### config.mk
export PLATFORM = asap7
export DESIGN_NAME = ps2_wasd_receiver
export DESIGN_NICKNAME = d
export VERILOG_FILES = /design/src/rtl/ps2_wasd_receiver.sv
export SDC_FILE = /design/constraint.sdc
export NUM_CORES = 1
export LEC_CHECK = 0
export BUFFER_PORTS_ARGS = -buffer_cell BUFx4_ASAP7_75t_R
export CAP_MARGIN = 30
export CORE_UTILIZATION = 40
export CORNER = BC
export CTS_BUF_LIST = BUFx16f_ASAP7_75t_R
export CTS_CLUSTER_SIZE = 25
export DETAILED_ROUTE_END_ITERATION = 10
export GPL_TIMING_DRIVEN = 0
export MAX_ROUTING_LAYER = M5
export RECOVER_POWER = 25
export SKIP_CTS_REPAIR_TIMING = 1
export SYNTH_ARGS = -nofsm -noshare
export SYNTH_HDL_FRONTEND = slang
export SYNTH_SLANG_ARGS = --single-unit
### constraint.sdc
# times in ps, capacitances in fF
create_clock -name clk -period 282 [get_ports clk]
set_input_delay 28.2 -clock clk [delete_from_list [all_inputs] [get_ports clk]]
set_output_delay 28.2 -clock clk [all_outputs]
set_load 1 [all_outputs]
### src/rtl/ps2_wasd_receiver.sv
// PS/2 keyboard receiver: synchronizes and de-glitches the device clock, frames
// 11-bit odd-parity words, decodes E0/F0 prefixes and drives WASD/arrow direction levels.
module ps2_wasd_receiver #(
    parameter int FILTER_LEN     = 4,
    parameter int TIMEOUT_CYCLES = 50000,
    parameter int ARROWS_EN      = 1
) (
    input  logic       clk,
    input  logic       reset,
    input  logic       ps2_clk,
    input  logic       ps2_data,
    output logic       w,
    output logic       a,
    output logic       s,
    output logic       d,
    output logic       key_valid,
    output logic [7:0] key_code,
    output logic       key_ext,
    output logic       key_break,
    output logic       frame_err
);

    localparam int FCW = (FILTER_LEN > 1) ? $clog2(FILTER_LEN + 1) : 1;
    localparam int TCW = $clog2(TIMEOUT_CYCLES + 1);
    localparam logic [FCW-1:0] FILT_LAST = FCW'(FILTER_LEN - 1);
    localparam logic [TCW-1:0] TMO_LAST  = TCW'(TIMEOUT_CYCLES - 1);

    typedef enum logic [1:0] {IDLE, DATA, PARITY, STOP} state_e;

    logic [1:0]     clk_sync_q, data_sync_q;
    logic           filt_q, filt_d;
    logic [FCW-1:0] filt_cnt_q, filt_cnt_d;
    logic           strobe_q, sdata_q;
    state_e         state_q;
    logic [2:0]     bit_cnt_q;
    logic [7:0]     shift_q;
    logic           parity_q;
    logic [TCW-1:0] idle_cnt_q;
    logic           ext_q, brk_q;
    logic [3:0]     dir_q;
    logic [3:0]     ev_mask_d;
    logic           key_valid_q, key_ext_q, key_break_q, frame_err_q;
    logic [7:0]     key_code_q;

    // Odd parity holds when data plus parity carries an odd number of ones.
    function automatic logic odd_ok(input logic [7:0] b, input logic p);
        return ^{b, p};
    endfunction

    // Direction mask {w,a,s,d} for a scan code; zero for unmapped codes.
    function automatic logic [3:0] dir_mask(input logic [7:0] code, input logic ext);
        logic [3:0] m;
        m = 4'b0000;
        if (!ext) begin
            case (code)
                8'h1D:   m = 4'b1000;
                8'h1C:   m = 4'b0100;
                8'h1B:   m = 4'b0010;
                8'h23:   m = 4'b0001;
                default: m = 4'b0000;
            endcase
        end else if (ARROWS_EN != 0) begin
            case (code)
                8'h75:   m = 4'b1000;
                8'h6B:   m = 4'b0100;
                8'h72:   m = 4'b0010;
                8'h74:   m = 4'b0001;
                default: m = 4'b0000;
            endcase
        end else begin
            m = 4'b0000;
        end
        return m;
    endfunction

    // Clock filter: the level flips only after FILTER_LEN consecutive differing samples.
    always_comb begin
        filt_d     = filt_q;
        filt_cnt_d = filt_cnt_q;
        if (clk_sync_q[1] != filt_q) begin
            if (filt_cnt_q == FILT_LAST) begin
                filt_d     = clk_sync_q[1];
                filt_cnt_d = '0;
            end else begin
                filt_cnt_d = filt_cnt_q + FCW'(1);
            end
        end else begin
            filt_cnt_d = '0;
        end
    end

    // Event mask for the byte held in the shift register.
    always_comb begin
        ev_mask_d = dir_mask(shift_q, ext_q);
    end

    // Synchronizers, filtered clock and the falling-edge sample strobe.
    always_ff @(posedge clk or negedge reset) begin
        if (!reset) begin
            clk_sync_q  <= 2'b11;
            data_sync_q <= 2'b11;
            filt_q      <= 1'b1;
            filt_cnt_q  <= '0;
            strobe_q    <= 1'b0;
            sdata_q     <= 1'b1;
        end else begin
            clk_sync_q  <= {clk_sync_q[0], ps2_clk};
            data_sync_q <= {data_sync_q[0], ps2_data};
            filt_q      <= filt_d;
            filt_cnt_q  <= filt_cnt_d;
            strobe_q    <= filt_q & ~filt_d;
            sdata_q     <= data_sync_q[1];
        end
    end

    // Receive FSM, prefix decoding and registered event/direction outputs.
    always_ff @(posedge clk or negedge reset) begin
        if (!reset) begin
            state_q     <= IDLE;
            bit_cnt_q   <= 3'd0;
            shift_q     <= 8'h00;
            parity_q    <= 1'b0;
            idle_cnt_q  <= '0;
            ext_q       <= 1'b0;
            brk_q       <= 1'b0;
            dir_q       <= 4'b0000;
            key_valid_q <= 1'b0;
            key_code_q  <= 8'h00;
            key_ext_q   <= 1'b0;
            key_break_q <= 1'b0;
            frame_err_q <= 1'b0;
        end else begin
            key_valid_q <= 1'b0;
            frame_err_q <= 1'b0;
            if (state_q == IDLE) begin
                idle_cnt_q <= '0;
                if (strobe_q && !sdata_q) begin
                    state_q   <= DATA;
                    bit_cnt_q <= 3'd0;
                end
            end else if (strobe_q) begin
                // A strobe wins over a coincident timeout.
                idle_cnt_q <= '0;
                case (state_q)
                    DATA: begin
                        shift_q   <= {sdata_q, shift_q[7:1]};
                        bit_cnt_q <= bit_cnt_q + 3'd1;
                        if (bit_cnt_q == 3'd7) begin
                            state_q <= PARITY;
                        end
                    end
                    PARITY: begin
                        parity_q <= sdata_q;
                        state_q  <= STOP;
                    end
                    STOP: begin
                        state_q <= IDLE;
                        if (sdata_q && odd_ok(shift_q, parity_q)) begin
                            if (shift_q == 8'hE0) begin
                                ext_q <= 1'b1;
                            end else if (shift_q == 8'hF0) begin
                                brk_q <= 1'b1;
                            end else begin
                                key_valid_q <= 1'b1;
                                key_code_q  <= shift_q;
                                key_ext_q   <= ext_q;
                                key_break_q <= brk_q;
                                dir_q       <= brk_q ? (dir_q & ~ev_mask_d) : (dir_q | ev_mask_d);
                                ext_q       <= 1'b0;
                                brk_q       <= 1'b0;
                            end
                        end else begin
                            frame_err_q <= 1'b1;
                            ext_q       <= 1'b0;
                            brk_q       <= 1'b0;
                        end
                    end
                    default: state_q <= IDLE;
                endcase
            end else if (idle_cnt_q == TMO_LAST) begin
                state_q     <= IDLE;
                idle_cnt_q  <= '0;
                frame_err_q <= 1'b1;
                ext_q       <= 1'b0;
                brk_q       <= 1'b0;
            end else begin
                idle_cnt_q <= idle_cnt_q + TCW'(1);
            end
        end
    end

    assign w         = dir_q[3];
    assign a         = dir_q[2];
    assign s         = dir_q[1];
    assign d         = dir_q[0];
    assign key_valid = key_valid_q;
    assign key_code  = key_code_q;
    assign key_ext   = key_ext_q;
    assign key_break = key_break_q;
    assign frame_err = frame_err_q;

endmodule

Word-level counts from Yosys, hierarchy flattened
Cells that the tools add are included.
Widths: inputs -> output; s select.
{"block": "op_classes", "addsub": 3, "n_bitwise": 8, "muxes": 43, "eq_ne": 22, "reduce_logical": 16}
{"operator": "$mux 16", "n": 3}
{"operator": "$eq 8x7->1 const B", "n": 4}
{"operator": "$pmux 4 s4", "n": 2}
{"operator": "$eq 8x5->1 const B", "n": 3}
{"operator": "$mux 1", "n": 24}
{"operator": "$mux 3", "n": 6}
{"operator": "$add 16x1->16 const B", "n": 1}
{"operator": "$eq 16x16->1 const B", "n": 1}
{"operator": "$eq 8x8->1 const B", "n": 2}
{"operator": "$reduce_and 3->1", "n": 4}
{"operator": "$mux 2", "n": 5}
{"operator": "$reduce_xor 9->1", "n": 1}
{"operator": "$eq 8x6->1 const B", "n": 1}
{"operator": "$mux 4", "n": 2}
{"operator": "$ne 4x4->1 const B", "n": 2}
{"operator": "$reduce_and 4->1", "n": 2}
{"operator": "$add 3x1->3 const B", "n": 2}
{"operator": "$reduce_and 6->1", "n": 1}
{"operator": "$reduce_bool 2->1", "n": 3}
{"operator": "$and 4x4->4", "n": 1}
{"operator": "$eq 2x2->1 const B", "n": 2}
{"operator": "$ne 2x1->1 const B", "n": 2}
{"operator": "$not 1->1", "n": 4}
{"operator": "$not 4->4", "n": 1}
{"operator": "12 further kinds", "n": 13}
{"block": "word_totals", "reg_bits": 58, "word_cells": 111, "inputBits": 4}

Logic depth before layout (Yosys ltp)
{"block": "logic_depth", "ltp_word": 7, "ltp_mapped": 8, "ltp_nobuf": 6}

Worst setup path after synthesis
No wires, ideal clock.
{"block": "synth_timing", "path_kind": "register -> register", "start": "reg idle_cnt_q[0]", "end": "reg idle_cnt_q[15]", "setup_ps": 14.5, "required_time_ps": 267.5, "path_stages_with_launch": 7, "setup_slack_ps": 47.1, "synth_period_minus_slack_ps": 234.9, "arrival_time_ps": 220.3, "path_buffers": 0, "path_cell_list": "DFFASRHQNx1 OR4x2 OR4x2 OR3x2 OR3x1 XOR2x2 AND2x4"}
{"block": "synth_via", "elab_chain_len": 4}
{"item": "from (decl)", "line_no": "38", "rtl": "logic [TCW-1:0] idle_cnt_q;"}
{"item": "from (signal assigned)", "line_no": "187", "rtl": "idle_cnt_q <= idle_cnt_q + TCW'(1);"}
{"item": "$add 16x1->16 / $eq 16x16->1 (equally long branches)", "line_no": "187, 180"}
{"item": "$mux 16 *", "line_no": "180", "rtl": "end else if (idle_cnt_q == TMO_LAST) begin"}
{"item": "$mux 16 *", "line_no": "141", "rtl": "end else if (strobe_q) begin"}
{"item": "$mux 16 *", "line_no": "135", "rtl": "if (state_q == IDLE) begin"}
Every way passes the cells marked *; elsewhere a longest branch is shown, timed or not.
A chain may end at the register's enable or synchronous reset.

Final worst setup path
Same ends and word-level chain as after synthesis.

==> metrics.txt <==
status finished, final reports clean; Cells after Synth 290; final hold vios 0; routed length per instance 1.528 um; skew final between 2 and 3 ps; layout cell share with drive strength beyond 1 0.2786; chip height 12.40 um; max-cap violation count 0; Synth Warn # 1; die area 153.7 um^2; register-to-register setup slack 36 ps; cells on worst reg2reg path 6; Crit path max-delay family simple AND/OR/NAND/NOR gates; M4 usage 0.01816; Iteration-0 DRC Markers 126; hold path cells 2; Area growth, synth to finish 23.15%; H-tree level count 3; Routed M2 length 286 um; Hold WC Path Type primary input to register; Critical Path AT roughly 270 ps; post-synthesis compound-gate area fraction 0.1358; io pins 20; sequential share of the synthesized area 0.5083; CTS max path bufs 2; residual DRC count 0; simple-gate portion of the synthesized area 0.2390; Slew @ Worst Pin 197.4 ps; final hold slack between 7 and 8 ps; final WL 703 um; Synth Area per Inst 0.1492 um^2; Netlist Area Pre-Place 43.26 um^2; GR Layer Usage M2 0.1343; critical path's largest stage delay 53 ps; setup TNS 0 ps; Ant. Diodes 0; Rel. slew slack 0.3831; M4 Wirelength 47 um; FP Rows 38; Crit. End Element register; commonest non-fill, non-tap cells in the layout DFFASRHQNx1 (58), TIEHIx1 (58), INVx1 (44); ys flop type DFFASRHQNx1; Most Used Layer, Global Route M2; CTS tree done; final worst path period share 0.8729; CTS clock-pin slew for the worst setup and hold paths 8 ps; mean number of vias per cell between 5 and 6; Core ar. 106.4 um^2; Num CTS Buffers 9; # setup viols final 0; CP Depth 6; Die Span X 12.40 um; grt ovf 0; total number of vias approximately 2700; buffers and inverters on the worst path 0; Post-synth ARST share 1.000; routed wl M3 ~350 um; largest area contributor in the netlist DFFASRHQNx1; root buffer cell BUFx16f; most used cell along the critical path OR4x2; Peak VDD IR about 7.4 mV; fmax 4063 MHz; largest net degree at the start of global routing 59; Fillers 583; CP required 303 ps; Routed Antenna Nets 0; # nets final about 380; vias in the first global route about 2600; Final Max Slew Viols 0; Initial Util 0.4067; XOR/XNOR Fraction of Synth Area 0.05190; worst-skew pair later-pin latency 37 ps; largest cells by area after synthesis DFFASRHQNx1 (51%), NAND2x1 (5.7%), OA21x2 (5.4%), AND3x1 (4.4%), INVx1 (4.0%); slowest stage cell, crit path DFFASRHQNx1; first-pass GRT wire length between 1 and 1.5 mm; Pleak 0.02735 uW; critical-path cell list OR4x2 -> OR4x2 -> OR3x2 -> OR3x1 -> XOR2x2 -> AND2x4; critical path type register to register; buffers added on ports 19; crit-path max FO 6; GR Layer Usage M3 0.1205; largest family of logic cells by synthesized area simple AND/OR/NAND/NOR gates; Distinct cells, synth 33; Startpoint Class register; Synth Register Bits 58; Synth top area share 0.5083; Sink Count 58; post-route minimum period roughly 250 ps; Pwr Density 18530 mW/mm^2; Routability Congestion approximately 0.54; GRT Overall Usage 0.07908; post-DP HPWL approximately 500 um; Pre-antenna DRT Iters 3; RSZ-0062 raised after global routing false; post-synthesis adder-cell area fraction 0.003033
-- state kept, by name, summed over array words and instances (netlist names) --
name / cells
idle_cnt_q: 16
key_code: 8
shift_q: 8
dir_q: 4
bit_cnt_q: 3
filt_cnt_q: 3
clk_sync_q: 2
data_sync_q: 2
state_q: 2
brk_q: 1
ext_q: 1
filt_q: 1
frame_err: 1
key_break: 1
key_ext: 1
key_valid: 1
parity_q: 1
sdata_q: 1
strobe_q: 1
-- routing by layer --
metal	up-vias	share of wire
M1	1093	-
M2	1528	0.41
M3	107	0.50
M4	17	0.067
M5	0	0.024
M6	0	0
M7	-	0
-- kinds of logic after synthesis --
logic type | Yosys count
xor+xnor | 14
flops | 58
compound gates | 56
simple gates | 109
other cells | 1
buf+inv | 51
fa+ha+maj | 1
-- Yosys cell counts (6+ instances only) --
master       count
XOR2x2           6
AOI21x1         11
OA21x2          23
NAND2x1         28
XNOR2x2          8
BUFx2            7
NOR2x1           7
DFFASRHQNx1     58
OR5x1            7
INVx1           40
AND3x1          22
AO21x1          12
AND2x2          10
OR3x1           11
-- power by group --
group | switching (uW) | internal (uW) | total [uW]
sequential | 32.1 | 233 | 265
combinational | 147 | 135 | 281
clock | 146 | 295 | 441
-- final cells by class --
type | count | area, um^2 | area share
sequential | 58 | 21.99 | 0.4127
tap | 76 | 2.216 | 0.04160
buffer | 11 | 0.8894 | 0.01669
inverter | 40 | 1.750 | 0.03284
timing repair buffer | 21 | 2.056 | 0.03859
clock inverter | 7 | 0.3645 | 0.006842
multi-input combinational | 180 | 18.59 | 0.3489
tie | 58 | 2.537 | 0.04762
clock buffer | 9 | 2.887 | 0.05419
-- worst paths after layout --
path | endpoint | start
setup / recovery | idle_cnt_q[15]$_DFF_PN0_ | idle_cnt_q[0]$_DFF_PN0_
hold reg to reg | sdata_q$_DFF_PN1_ | data_sync_q[1]$_DFF_PN1_
max in group asynchronous | data_sync_q[0]$_DFF_PN1_ | reset
min in group asynchronous | dir_q[2]$_DFFE_PN0P_ | reset
hold / removal | data_sync_q[0]$_DFF_PN1_ | ps2_data
setup reg to reg | idle_cnt_q[15]$_DFF_PN0_ | idle_cnt_q[0]$_DFF_PN0_
-- per-stage QoR --
stage               area, um^2  setup slack [ps]  power, uW  utilization  std cells
global route             53.28             29.26       1018       0.5008        460
detailed placement       49.91             37.89      548.8       0.4692        442
CTS                      53.16             36.78      992.5       0.4997        458
floorplan                45.75             47.12      515.4            -        347
finish                   53.28             35.85      987.4       0.5008        460
global placement         49.91             39.96      547.7       0.4692        442
(Power assumes the default switching activity.)
